**src/rtl/dct_pkg.sv**
```systemverilog
// rtl/dct_pkg.sv - frame size, output FSM state type and cosine coefficient table for dct_1d_stream
// Contents: N (samples per frame), dct_state_t, dct_coef()/dct_table() building
// C[k][n] = round(2^cf * s_k * cos((2n+1)k*pi/16)) as 32-bit two's-complement entries.
package dct_pkg;

    localparam int N = 8;

    typedef enum logic {
        ST_IDLE = 1'b0,
        ST_RUN  = 1'b1
    } dct_state_t;

    // 0.5*cos(m*pi/16) in Q30; m = 4 also serves as 1/(2*sqrt(2)) for k = 0.
    function automatic longint half_cos_q30(input int m);
        longint r;
        case (m)
            0:       r = 64'sd536870912;
            1:       r = 64'sd526555088;
            2:       r = 64'sd496004047;
            3:       r = 64'sd446391850;
            4:       r = 64'sd379625062;
            5:       r = 64'sd298269498;
            6:       r = 64'sd205451602;
            7:       r = 64'sd104738319;
            default: r = 64'sd0;
        endcase
        return r;
    endfunction

    // Angle folded into [0, pi] in units of pi/16; past pi/2 the cosine is negated.
    // Magnitude is rounded half-up before the sign is applied (round away from zero).
    function automatic int dct_coef(input int k, input int n, input int cf);
        int     a;
        longint mag;
        longint q;
        a = ((2 * n + 1) * k) % 32;
        if (a > 16) a = 32 - a;
        if (k == 0)     mag = half_cos_q30(4);
        else if (a > 8) mag = half_cos_q30(16 - a);
        else            mag = half_cos_q30(a);
        q = ((mag <<< cf) + (64'sd1 <<< 29)) >>> 30;
        return (k != 0 && a > 8) ? -int'(q) : int'(q);
    endfunction

    // Flattened table, entry index = k*8 + n.
    function automatic logic [63:0][31:0] dct_table(input int cf);
        logic [63:0][31:0] t;
        for (int k = 0; k < N; k++) begin
            for (int n = 0; n < N; n++) begin
                t[k * N + n] = 32'(dct_coef(k, n, cf));
            end
        end
        return t;
    endfunction

endpackage

```
**src/rtl/dct_1d_stream_dot8.sv**
```systemverilog
// rtl/dct_1d_stream_dot8.sv - module dct_dot8: combinational 8-term signed dot product with rounding shift
// Ports: x[N] signed samples, c[N] signed coefficients (CF+2 bits),
//        y = (sum x[n]*c[n] + 2^(CF-1)) >>> CF at full accumulator width.
module dct_dot8
    import dct_pkg::*;
#(
    parameter int BWi   = 8,
    parameter int CF    = 12,
    parameter int ACC_W = BWi + CF + 5
) (
    input  logic signed [BWi-1:0]   x [N],
    input  logic signed [CF+1:0]    c [N],
    output logic signed [ACC_W-1:0] y
);

    logic signed [ACC_W-1:0] acc;

    // Rounding constant seeds the accumulator so the final shift rounds half-up.
    always_comb begin
        acc = '0;
        acc[CF-1] = 1'b1;
        for (int n = 0; n < N; n++) begin
            acc = acc + ACC_W'(x[n]) * ACC_W'(c[n]);
        end
    end

    assign y = acc >>> CF;

endmodule

```
**src/rtl/dct_1d_stream.sv**
```systemverilog
// rtl/dct_1d_stream.sv - streaming 8-point 1-D DCT-II, double-buffered frames, registered coefficient output
// Ports: clk, rst (async, active high); in_data/in_valid/in_ready sample stream;
//        out_data/out_valid/out_ready/out_last coefficient stream (out_last with k = 7).
// Macro DCT_1D_STREAM_SAT_EN: saturate y[k] to BWo bits; otherwise wrap to the low BWo bits.
module dct_1d_stream
    import dct_pkg::*;
#(
    parameter int BWi = 8,
    parameter int BWo = 10,
    parameter int CF  = 12
) (
    input  logic                  clk,
    input  logic                  rst,
    input  logic signed [BWi-1:0] in_data,
    input  logic                  in_valid,
    output logic                  in_ready,
    output logic signed [BWo-1:0] out_data,
    output logic                  out_valid,
    input  logic                  out_ready,
    output logic                  out_last
);

    localparam int ACC_W = BWi + CF + 5;
    localparam logic [63:0][31:0] COEF_TAB = dct_table(CF);
    localparam logic signed [ACC_W-1:0] Y_MAX = ACC_W'((64'sd1 <<< (BWo - 1)) - 64'sd1);
    localparam logic signed [ACC_W-1:0] Y_MIN = ACC_W'(-(64'sd1 <<< (BWo - 1)));

    logic signed [BWi-1:0]   fbuf  [N];
    logic signed [BWi-1:0]   cbuf  [N];
    logic signed [BWi-1:0]   inc   [N];
    logic signed [BWi-1:0]   dot_x [N];
    logic signed [CF+1:0]    coef  [N];
    logic signed [ACC_W-1:0] y;
    logic signed [BWo-1:0]   y_out;
    logic [3:0]              fcnt;
    logic [2:0]              k;
    logic [2:0]              row;
    dct_state_t              state;
    logic                    fill_full;
    logic                    cbuf_release;
    logic                    in_fire;
    logic                    frame_ready;
    logic                    load;

    // The compute buffer frees on the k=7 handshake, so a full fill buffer can
    // hand over and accept a new x[0] on that same edge.
    assign fill_full    = (fcnt == 4'd8);
    assign cbuf_release = out_valid && out_ready && (k == 3'd7);
    assign in_ready     = !fill_full || cbuf_release;
    assign in_fire      = in_valid && in_ready;
    assign frame_ready  = fill_full || (in_fire && fcnt == 4'd7);
    assign load         = frame_ready && (state == ST_IDLE || cbuf_release);
    assign out_last     = out_valid && (k == 3'd7);

    // Next coefficient index to compute: 0 when priming, else k+1 (wraps to 0 at k=7).
    assign row = k + {2'b00, out_valid};

    // Frame as it would look after this edge, including a sample arriving now.
    always_comb begin
        for (int i = 0; i < N; i++) begin
            inc[i] = (in_fire && fcnt == 4'(i)) ? in_data : fbuf[i];
        end
    end

    // On a back-to-back handover the new frame's k=0 is computed straight from
    // the incoming frame so no bubble appears on the output.
    always_comb begin
        for (int i = 0; i < N; i++) begin
            dot_x[i] = cbuf_release ? inc[i] : cbuf[i];
            coef[i]  = COEF_TAB[{row, 3'(i)}][CF+1:0];
        end
    end

    dct_dot8 #(
        .BWi   (BWi),
        .CF    (CF),
        .ACC_W (ACC_W)
    ) u_dot8 (
        .x (dot_x),
        .c (coef),
        .y (y)
    );

`ifdef DCT_1D_STREAM_SAT_EN
    always_comb begin
        if (y > Y_MAX)      y_out = Y_MAX[BWo-1:0];
        else if (y < Y_MIN) y_out = Y_MIN[BWo-1:0];
        else                y_out = y[BWo-1:0];
    end
`else
    logic unused_y_hi;
    assign unused_y_hi = ^{y[ACC_W-1:BWo], Y_MAX, Y_MIN};
    always_comb begin
        y_out = y[BWo-1:0];
    end
`endif

    // Fill side: collects x[0..7] in arrival order.
    always_ff @(posedge clk or posedge rst) begin
        if (rst) begin
            fcnt <= '0;
            for (int i = 0; i < N; i++) fbuf[i] <= '0;
        end else if (load) begin
            if (fill_full && in_fire) begin
                fbuf[0] <= in_data;
                fcnt    <= 4'd1;
            end else begin
                fcnt <= 4'd0;
            end
        end else if (in_fire) begin
            fbuf[fcnt[2:0]] <= in_data;
            fcnt            <= fcnt + 4'd1;
        end
    end

    // Output FSM: RUN with out_valid low is the one-cycle prime after a load from IDLE.
    always_ff @(posedge clk or posedge rst) begin
        if (rst) begin
            state     <= ST_IDLE;
            k         <= '0;
            out_data  <= '0;
            out_valid <= 1'b0;
            for (int i = 0; i < N; i++) cbuf[i] <= '0;
        end else begin
            case (state)
                ST_IDLE: begin
                    if (load) begin
                        cbuf  <= inc;
                        state <= ST_RUN;
                        k     <= '0;
                    end
                end
                ST_RUN: begin
                    if (!out_valid) begin
                        out_data  <= y_out;
                        out_valid <= 1'b1;
                        k         <= '0;
                    end else if (out_ready) begin
                        if (k != 3'd7) begin
                            out_data <= y_out;
                            k        <= k + 3'd1;
                        end else if (load) begin
                            cbuf     <= inc;
                            out_data <= y_out;
                            k        <= '0;
                        end else begin
                            out_valid <= 1'b0;
                            state     <= ST_IDLE;
                            k         <= '0;
                        end
                    end
                end
                default: state <= ST_IDLE;
            endcase
        end
    end

endmodule

```
**config.mk**
```make
export PLATFORM = ihp-sg13g2
export DESIGN_NAME = dct_1d_stream
export DESIGN_NICKNAME = d
export VERILOG_FILES = /design/src/rtl/dct_pkg.sv /design/src/rtl/dct_1d_stream_dot8.sv /design/src/rtl/dct_1d_stream.sv
export SDC_FILE = /design/constraint.sdc
export NUM_CORES = 2
export LEC_CHECK = 0
export BUFFER_PORTS_ARGS = -buffer_cell sg13g2_buf_2
export CAP_MARGIN = 0
export CORE_UTILIZATION = 65
export DETAILED_ROUTE_END_ITERATION = 16
export PLACE_DENSITY = 0.77
export SKIP_CTS_REPAIR_TIMING = 1
export SLEW_MARGIN = 25
export SYNTH_ARGS = -nofsm -noshare
export SYNTH_HDL_FRONTEND = slang
export SYNTH_SLANG_ARGS = --single-unit
```
**constraint.sdc**
```tcl
create_clock -name clk -period 16.76 [get_ports clk]
set_clock_uncertainty 0.15 [all_clocks]
set_input_delay 1.676 -clock clk [delete_from_list [all_inputs] [get_ports clk]]
set_output_delay 1.676 -clock clk [all_outputs]
set_load 0.01 [all_outputs]
```
**ihp-sg13g2_excerpts/config.mk**
```make
# From ihp-sg13g2/config.mk (excerpt)
# The design's config.mk overrides what is set with ?=.
export DONT_USE_CELLS += \
sg13g2_lgcp_1 \
sg13g2_sighold \
sg13g2_slgcp_1 \
sg13g2_dfrbp_2
export MIN_ROUTING_LAYER    ?= Metal2
export MAX_ROUTING_LAYER    ?= Metal5
```
**ihp-sg13g2_excerpts/tech.lef**
```lef
# From ihp-sg13g2/lef/sg13g2_tech.lef (excerpt)
LAYER Metal1
  TYPE ROUTING ;
  DIRECTION HORIZONTAL ;
  PITCH 0.42 ;
  WIDTH 0.16 ;
END Metal1
LAYER Metal2
  TYPE ROUTING ;
  DIRECTION VERTICAL ;
  PITCH 0.48 ;
  WIDTH 0.20 ;
END Metal2
LAYER Metal3
  TYPE ROUTING ;
  DIRECTION HORIZONTAL ;
  PITCH 0.42 ;
  WIDTH 0.20 ;
END Metal3
LAYER Metal4
  TYPE ROUTING ;
  DIRECTION VERTICAL ;
  PITCH 0.48 ;
  WIDTH 0.20 ;
END Metal4
LAYER Metal5
  TYPE ROUTING ;
  DIRECTION HORIZONTAL ;
  PITCH 0.42 ;
  WIDTH 0.20 ;
END Metal5
# From ihp-sg13g2/lef/sg13g2_stdcell.lef (excerpt)
SITE CoreSite
  CLASS CORE ;
  SIZE 0.48 BY 3.78 ;
END CoreSite
```
**ihp-sg13g2_excerpts/setRC.tcl**
```tcl
# From ihp-sg13g2/setRC.tcl (excerpt)
# Resistance in kohm and capacitance in pF, per um of wire. Final timing uses extracted values instead.
set_layer_rc -layer Metal2 -resistance 2.53519E-03 -capacitance 1.69121E-04
set_layer_rc -layer Metal3 -resistance 1.54329E-03 -capacitance 1.82832E-04
set_layer_rc -layer Metal4 -resistance 6.31424E-04 -capacitance 1.66454E-04
set_layer_rc -layer Metal5 -resistance 6.84051E-04 -capacitance 8.57431E-05
set_wire_rc -signal -resistance 2.07259E-03 -capacitance 1.73072E-04
set_wire_rc -clock -resistance 2.48603E-03 -capacitance 1.44812E-04
```
**ihp-sg13g2_excerpts/cells.lib**
```liberty
/* An excerpt, not the whole library; the values are those that the flow read. Cells: for some kinds
   of gate, the type with the most instances after synthesis. Some cells of the worst setup path
   after layout are included. Some of that path's arcs have their delay table, with only the index
   points near the path's slews and loads. Of an arc's conditions, only those that set its delay on
   the path are kept. The other tables are samples, cut to their first index points. Everything else
   is left out. */
/* ihp-sg13g2/lib/sg13g2_stdcell_typ_1p20V_25C.lib */
library (sg13g2_stdcell_typ_1p20V_25C) {
  delay_model : table_lookup;
  capacitive_load_unit (1,pf);
  leakage_power_unit : "1pW";
  time_unit : "1ns";
  voltage_unit : "1V";
  input_threshold_pct_fall : 50;
  input_threshold_pct_rise : 50;
  nom_temperature : 25;
  nom_voltage : 1.2;
  output_threshold_pct_fall : 50;
  output_threshold_pct_rise : 50;
  slew_lower_threshold_pct_fall : 20;
  slew_lower_threshold_pct_rise : 20;
  slew_upper_threshold_pct_fall : 80;
  slew_upper_threshold_pct_rise : 80;
  operating_conditions (sg13g2_stdcell_typ_1p20V_25C) {
    process : 1;
    temperature : 25;
    voltage : 1.2;
  }
  power_lut_template (POWER_7x7ds1) {
    variable_1 : input_transition_time;
    variable_2 : total_output_net_capacitance;
  }
  lu_table_template (TIMING_DELAY_7x7ds1) {
    variable_1 : input_net_transition;
    variable_2 : total_output_net_capacitance;
  }
  cell (sg13g2_a21oi_1) {
    area : 9.072;
    pin (Y) {
      direction : "output";
      function : "!((A1*A2)+B1)";
      timing () {
        related_pin : "A2";
        timing_sense : negative_unate;
        timing_type : combinational;
        cell_rise (TIMING_DELAY_7x7ds1) {
          index_1 ("0.0186, 0.0966");
          index_2 ("0.001, 0.0234, 0.039");
          values ( \
            "0.0549455, 0.186451, 0.276798", \
            "0.0831245, 0.219637, 0.310125" \
          );
        }
      }
    }
    pin (A1) {
      direction : "input";
      capacitance : 0.00301392;
      rise_capacitance : 0.00298592;
      fall_capacitance : 0.00304192;
    }
    pin (A2) {
      direction : "input";
      capacitance : 0.00304949;
      rise_capacitance : 0.00309582;
      fall_capacitance : 0.00300316;
    }
    pin (B1) {
      direction : "input";
      capacitance : 0.00287829;
      rise_capacitance : 0.0029488;
      fall_capacitance : 0.00280779;
    }
  }
  cell (sg13g2_buf_1) {
    area : 7.2576;
    cell_leakage_power : 110.317;
    pin (X) {
      direction : "output";
      function : "A";
      timing () {
        related_pin : "A";
        timing_sense : positive_unate;
        timing_type : combinational;
        cell_rise (TIMING_DELAY_7x7ds1) {
          index_1 ("0.6408, 1.263");
          index_2 ("0.0234, 0.039, 0.0648");
          values ( \
            "0.249008, 0.292117, 0.363637", \
            "0.315172, 0.358203, 0.429152" \
          );
        }
      }
    }
    pin (A) {
      direction : "input";
      capacitance : 0.00226339;
      rise_capacitance : 0.00229273;
      fall_capacitance : 0.00223405;
    }
  }
  cell (sg13g2_mux2_1) {
    area : 18.144;
    pin (X) {
      direction : "output";
      function : "(!S*A0)+(S*A1)";
      timing () {
        related_pin : "S";
        timing_sense : negative_unate;
        timing_type : combinational;
        when : "(A0 * !A1)";
        cell_fall (TIMING_DELAY_7x7ds1) {
          index_1 ("0.0186, 0.0966, 0.174, 0.3294");
          index_2 ("0.001, 0.0234");
          values ( \
            "0.138607, 0.204684", \
            "0.171992, 0.237997", \
            "0.193266, 0.259153", \
            "0.223782, 0.289763" \
          );
        }
      }
    }
    pin (A0) {
      direction : "input";
      capacitance : 0.00278055;
      rise_capacitance : 0.00282301;
      fall_capacitance : 0.00273808;
    }
    pin (A1) {
      direction : "input";
      capacitance : 0.00288461;
      rise_capacitance : 0.0029269;
      fall_capacitance : 0.00284232;
    }
    pin (S) {
      direction : "input";
      capacitance : 0.00505031;
      rise_capacitance : 0.00509659;
      fall_capacitance : 0.00500403;
    }
  }
  cell (sg13g2_nand2_1) {
    area : 7.2576;
    cell_leakage_power : 81.2456;
    pin (Y) {
      direction : "output";
      function : "!(A*B)";
      timing () {
        related_pin : "B";
        timing_sense : negative_unate;
        timing_type : combinational;
        cell_fall (TIMING_DELAY_7x7ds1) {
          index_1 ("0.0186, 0.0966, 0.174, 0.3294");
          index_2 ("0.001, 0.0234");
          values ( \
            "0.0350609, 0.128175", \
            "0.0596944, 0.16506", \
            "0.0739712, 0.196359", \
            "0.0923331, 0.247586" \
          );
        }
      }
      internal_power () {
        related_pin : "B";
        rise_power (POWER_7x7ds1) {
          index_1 ("0.0186, 0.0966");
          index_2 ("0.001, 0.0234, 0.039");
          values ( \
            "0.00191815, 0.00206323, 0.00203896", \
            "0.00176814, 0.00192937, 0.00193448" \
          );
        }
      }
    }
    pin (A) {
      direction : "input";
      capacitance : 0.00288593;
      rise_capacitance : 0.00292764;
      fall_capacitance : 0.00284422;
    }
    pin (B) {
      direction : "input";
      capacitance : 0.00297812;
      rise_capacitance : 0.00309603;
      fall_capacitance : 0.0028602;
    }
  }
  cell (sg13g2_nor2_1) {
    area : 7.2576;
    cell_leakage_power : 82.9235;
    pin (Y) {
      direction : "output";
      function : "!(A+B)";
    }
    pin (A) {
      direction : "input";
      capacitance : 0.00304068;
      rise_capacitance : 0.00301218;
      fall_capacitance : 0.00306918;
    }
    pin (B) {
      direction : "input";
      capacitance : 0.00291906;
      rise_capacitance : 0.00299277;
      fall_capacitance : 0.00284534;
    }
  }
  cell (sg13g2_o21ai_1) {
    area : 9.072;
    pin (Y) {
      direction : "output";
      function : "!((A1+A2)*B1)";
      timing () {
        related_pin : "A1";
        timing_sense : negative_unate;
        timing_type : combinational;
        cell_fall (TIMING_DELAY_7x7ds1) {
          index_1 ("0.0966, 0.174, 0.3294");
          index_2 ("0.001, 0.0234, 0.039");
          values ( \
            "0.0732122, 0.176555, 0.241735", \
            "0.089886, 0.206298, 0.274053", \
            "0.11147, 0.254549, 0.329951" \
          );
        }
      }
    }
    pin (A1) {
      direction : "input";
      capacitance : 0.00337155;
      rise_capacitance : 0.00346418;
      fall_capacitance : 0.00327892;
    }
    pin (A2) {
      direction : "input";
      capacitance : 0.0033406;
      rise_capacitance : 0.00352754;
      fall_capacitance : 0.00315366;
    }
    pin (B1) {
      direction : "input";
      capacitance : 0.00320963;
      rise_capacitance : 0.00329962;
      fall_capacitance : 0.00311964;
    }
  }
  cell (sg13g2_or2_1) {
    area : 9.072;
    pin (X) {
      direction : "output";
      function : "(A+B)";
      timing () {
        related_pin : "B";
        timing_sense : positive_unate;
        timing_type : combinational;
        cell_rise (TIMING_DELAY_7x7ds1) {
          index_1 ("0.0966, 0.174");
          index_2 ("0.0234, 0.039, 0.0648");
          values ( \
            "0.152687, 0.196159, 0.267878", \
            "0.174958, 0.218268, 0.289655" \
          );
        }
      }
    }
    pin (A) {
      direction : "input";
      capacitance : 0.00246875;
      rise_capacitance : 0.0024593;
      fall_capacitance : 0.00247819;
    }
    pin (B) {
      direction : "input";
      capacitance : 0.00229712;
      rise_capacitance : 0.00234896;
      fall_capacitance : 0.00224527;
    }
  }
  cell (sg13g2_xnor2_1) {
    area : 14.5152;
    cell_leakage_power : 194.767;
    pin (Y) {
      direction : "output";
      function : "!(A^B)";
      internal_power () {
        related_pin : "B";
        rise_power (POWER_7x7ds1) {
          index_1 ("0.0186, 0.0966, 0.174");
          index_2 ("0.001, 0.0234, 0.039");
          values ( \
            "0.00795466, 0.0079216, 0.00774113", \
            "0.00761747, 0.00777512, 0.00773681", \
            "0.00762305, 0.00778906, 0.00773407" \
          );
        }
      }
    }
    pin (A) {
      direction : "input";
      capacitance : 0.00562179;
      rise_capacitance : 0.00565498;
      fall_capacitance : 0.0055886;
    }
    pin (B) {
      direction : "input";
      capacitance : 0.00508831;
      rise_capacitance : 0.00510961;
      fall_capacitance : 0.00506701;
    }
  }
  cell (sg13g2_xor2_1) {
    area : 14.5152;
    pin (X) {
      direction : "output";
      function : "(A^B)";
      timing () {
        related_pin : "B";
        timing_sense : positive_unate;
        timing_type : combinational;
        when : "!A";
        cell_rise (TIMING_DELAY_7x7ds1) {
          index_1 ("0.174, 0.3294");
          index_2 ("0.001, 0.0234, 0.039");
          values ( \
            "0.127468, 0.258204, 0.347816", \
            "0.158904, 0.289961, 0.379787" \
          );
        }
      }
    }
    pin (A) {
      direction : "input";
      capacitance : 0.00574527;
      rise_capacitance : 0.00581365;
      fall_capacitance : 0.00567688;
    }
    pin (B) {
      direction : "input";
      capacitance : 0.00513561;
      rise_capacitance : 0.00521677;
      fall_capacitance : 0.00505445;
    }
  }
}
```
# == Cells and area after synthesis, for the excerpt's cell types ==
# synth_cells_by_type
lib_cell,n,area_um2
xnor2_1,1072,15560.3
nand2_1,924,6706.0
nor2_1,908,6589.9
buf_1,810,5878.7
o21ai_1,785,7121.5
a21oi_1,605,5488.6
xor2_1,403,5849.6
or2_1,134,1215.6
mux2_1,128,2322.4
other types (28),2464,32023.8
all cells,8233,88756.5

# == Slew, load and delay along the final worst setup path ==
# Loads are pin plus wire capacitance. Wire resistance can move a delay away from a plain table lookup.
# layout_path_start
kind,input -> register
input_arrival_ns,1.6760
# layout_arcs
lib_cell,pins,edges,wire_delay_in_ns,input_transition_ns,output_load_pF,cell_delay_ns,out_arrival_ns
buf_2,A to X,rise to rise,0.0001,0.0002,0.0343,0.0976,1.7736
nor2b_1,B_N to Y,rise to rise,0.0009,0.0786,0.0311,0.2735,2.0480
nand4_1,D to Y,rise to fall,0.0003,0.2676,0.0434,0.4966,2.5449
a221oi_1,B1 to Y,fall to rise,0.0013,0.4937,0.0575,0.7620,3.3081
buf_1,A to X,rise to rise,0.0034,0.7696,0.0346,0.2934,3.6048
or2_1,B to X,rise to rise,0.0003,0.1510,0.0305,0.1879,3.7931
mux2_1,S to X,rise to fall,0.0001,0.1298,0.0052,0.1935,3.9866
o21ai_1,A2 to Y,fall to rise,0.0000,0.0482,0.0219,0.2190,4.2057
xor2_1,A to X,rise to rise,0.0005,0.2434,0.0176,0.2478,4.4540
xor2_1,B to X,rise to rise,0.0004,0.1860,0.0149,0.2110,4.6654
xor2_1,A to X,rise to rise,0.0002,0.1528,0.0220,0.2508,4.9164
xor2_1,B to X,rise to rise,0.0006,0.2098,0.0063,0.1656,5.0826
[... 14 more ...],n/a,n/a,n/a,n/a,n/a,n/a,n/a
nand2_1,B to Y,rise to fall,0.0003,0.0966,0.0084,0.0945,7.6958
a21oi_1,A2 to Y,fall to rise,0.0001,0.0723,0.0049,0.0980,7.7939
o21ai_1,A2 to Y,rise to fall,0.0000,0.0697,0.0038,0.0671,7.8611
a22oi_1,B1 to Y,fall to rise,0.0000,0.0434,0.0101,0.1212,7.9823
o21ai_1,A1 to Y,rise to fall,0.0002,0.1213,0.0035,0.0905,8.0730
a21oi_1,A2 to Y,fall to rise,0.0000,0.0507,0.0279,0.2261,8.2991
o21ai_1,A1 to Y,rise to fall,0.0005,0.2504,0.0102,0.1535,8.4530
nand2b_2,B to Y,fall to rise,0.0001,0.1010,0.0074,0.0519,8.5050
nand3_1,C to Y,rise to fall,0.0001,0.0400,0.0078,0.1060,8.6110
a221oi_1,B2 to Y,fall to rise,0.0000,0.1016,0.0068,0.1902,8.8012
xnor2_1,A to Y,rise to rise,0.0001,0.1531,0.0037,0.1278,8.9292
mux2_1,A0 to X,rise to rise,0.0000,0.0727,0.0018,0.1045,9.0337
# layout_path_end
t_arrival_ns,9.0337
required_time_ns,16.8036
setup_slack_ns,7.7699

==> impl_results.md <==
* Max-fanout violation count at 1
* CP endpoint kind: flop
* Ratio of cells with drive above 1 in the final layout at 1.58%
* Global-route wire length before repair at 385 mm
* Clock Path Buffers at 3
* Synth Register Bits at 147
* Clock latency at the later pin of the worst-skew pair at 0.32 ns
* Setup TNS at 0 ns
* CP dominant cell by count: o21ai_1
* Die height at 405 um
* Count of input and output buffers at 24
* Critical Path RT at 16.80 ns
* Syn_nets at 8245
* HP Class: reg2reg
* Post-synthesis cell count at 8233
* CTS root buffer: buf_16
* Delay of the slowest critical-path stage at 0.76 ns
* Worst-path fanout max at 8
* Mux contribution to synthesized area at 2.62%
* DR iter-0 viols at 7172
* Ys flop type: dfrbpq_1
* Drt wl/cell at 35.8 um
* CTS tree: built
* Core area at 135000 um2
* Final hold violation count at 0
* Failing checks: max-fanout violations
* Initial antenna violation count at 0
* Xor-xnor portion of the synthesized cell area at 24.1%
* # rows at 97
* Startpoint Class: input pin
* Fin. max-slew vios at 0
* Vias in the first global route at 50.6k
* Final period utilization at 53.6%
* Leading area contributor after synthesis: xnor2_1
* Fmax at 0.111 GHz
* WL final at 271 mm
* Area share of the largest cell type after synthesis at 17.5%
* Post-synthesis sequential area ratio at 8.11%
* Compound-Gate Fraction of Synth Area at 21.8%
* Die area at 164000 um2
* Combinational family with the most area after synthesis: simple AND/OR/NAND/NOR gates
* Most frequent cell after synthesis: xnor2_1
* Drt drc at 0
* Tot GR Track Use at 20.6%
* Simple logic cell fraction of the synthesized area at 30.4%
* Pre-antenna DRT Iters at 5
* Initial core utilization at 65.6%
* Post-Syn Area at 88800 um2
* Via-to-Cell Ratio at 7.58
* Filler cell count at 7800
* Critical Path AT at 9.03 ns
* Layout area overhead at -5.85%
* Max-Cap Viols at 0
* IO Pins at 25
* GPL Wtd Cong at 0.723
* Mapped Avg Cell Area at 10.8 um2
* Status: complete, but fails checks
* Global route total overflow at 0
* Cell at the slowest stage of the critical path: a221oi_1
* WS Path Type: in2reg
* Commonest cells in the synthesized netlist: 1072 x xnor2_1, 924 x nand2_1, 908 x nor2_1
* Layout Nets at 7550
* Yosys warns at 1
* Crit path time final at 8.99 ns
* Largest cells by area after synthesis: xnor2_1 18%, dfrbpq_1 8.1%, o21ai_1 8.0%, nand2_1 7.6%, nor2_1 7.4%
* DIE WIDTH at 405 um
* Largest net degree at the start of global routing at 17
* Routed Antenna Nets at 0
* Final HPWL DP at 229 mm
* H-tree levels at 5
* Worst slew margin at 53.9%
* Vias at 57.2k
* Worst-Margin Slew at 1.16 ns
* Clock-pin transition on the worst setup and hold timing paths at 0.03 ns
* Tap Count at 0
* CTS Buf Count at 49
* Setup violations, final at 0
* Distinct cells, synth at 37
* Unrepaired setup endpoints after global routing: false
* Clk sinks at 147
## layout by cell type, fill, tap and decap left out, drive strengths merged
master	netlist	routed
or3	87	87
antennanp	0	1
and2	136	136
nor2	922	922
or2	134	134
nor2b	120	120
or4	8	8
nand2	928	928
xor2	403	403
dfrbpq	147	147
mux2	128	128
a21o	182	182
nand2b	182	182
and3	68	68
inv	173	186
xnor2	1072	1072
nor4	34	34
nand3b	27	27
nand3	273	273
nand4	46	46
buf	1160	463
a221oi	140	140
a22oi	201	201
o21ai	785	785
a21oi	617	617
nor3	243	243
and4	17	17
## cell type report
cell class | count | area [um2] | share of cell area, %
Multi-Input combinational cell | 6753 | 70100 | 83.8
Sequential cell | 147 | 7200 | 8.62
Timing Repair Buffer | 414 | 3050 | 3.65
Clock buffer | 49 | 2220 | 2.66
Inverter | 173 | 954 | 1.14
Clock inverter | 13 | 70.8 | 0.0847
Antenna cell | 1 | 5.44 | 0.00651
## per-stage QoR
step / area (um2) / utilization (%) / hold slack (ns) / worst slack [ns] / cells
floorplan: 88800 / - / 0.123 / 10.01 / 8233
global placement: 81300 / 60.0 / 0.124 / 8.00 / 7487
detailed placement: 81300 / 60.0 / 0.126 / 7.82 / 7487
CTS: 83600 / 61.7 / 0.136 / 8.11 / 7549
global route: 83600 / 61.7 / 0.145 / 7.42 / 7549
finish: 83600 / 61.7 / 0.129 / 7.77 / 7550
## per-layer routing
metal   routed length (um)  vias to the layer above  GRT usage [%]
Metal1                   -                    25700              -
Metal4               43800                      751           5.16
Metal2               99200                    25800           43.5
Metal3              117000                     4976           33.1
Metal5               10700                        -           1.78
## worst max-delay path: cells and delay by family
kind / cells / cell delay, ns
buffers and inverters: 2 / 0.39
AND/OR/NAND/NOR: 9 / 1.60
multiplexers: 2 / 0.29
AO/OA/AOI/OAI: 17 / 3.44
XOR/XNOR: 8 / 1.63
## path summary, 6_finish.rpt
kind / slack (ns) / cells after the start / start / endpoint
max in group asynchronous: 13.08 / 8 / rst / cbuf[50]
min: 0.13 / 2 / out_data[1] / out_data[1]
min reg2reg: 0.13 / 2 / out_data[1] / out_data[1]
max reg2reg: 8.65 / 39 / k[0] / out_data[9]
max: 7.77 / 38 / in_valid / out_data[9]
min in group asynchronous: 1.82 / 2 / rst / cbuf[12]
## registers in the layout (all words and copies together) (netlist names)
signal     count
cbuf          64
state          1
fbuf          64
fcnt           4
out_valid      1
k              3
out_data      10
## kinds of logic after synthesis
kind of cell,count (synthesis)
buffers and inverters,1333
DFF,147
xor gates and xnor gates,1475
and+or+nand+nor,3225
muxes,128
AOI/OAI and AO/OA,1925
Power is not shown: default switching activity piles up to over one toggle a cycle in this logic, so the estimate is an artifact.
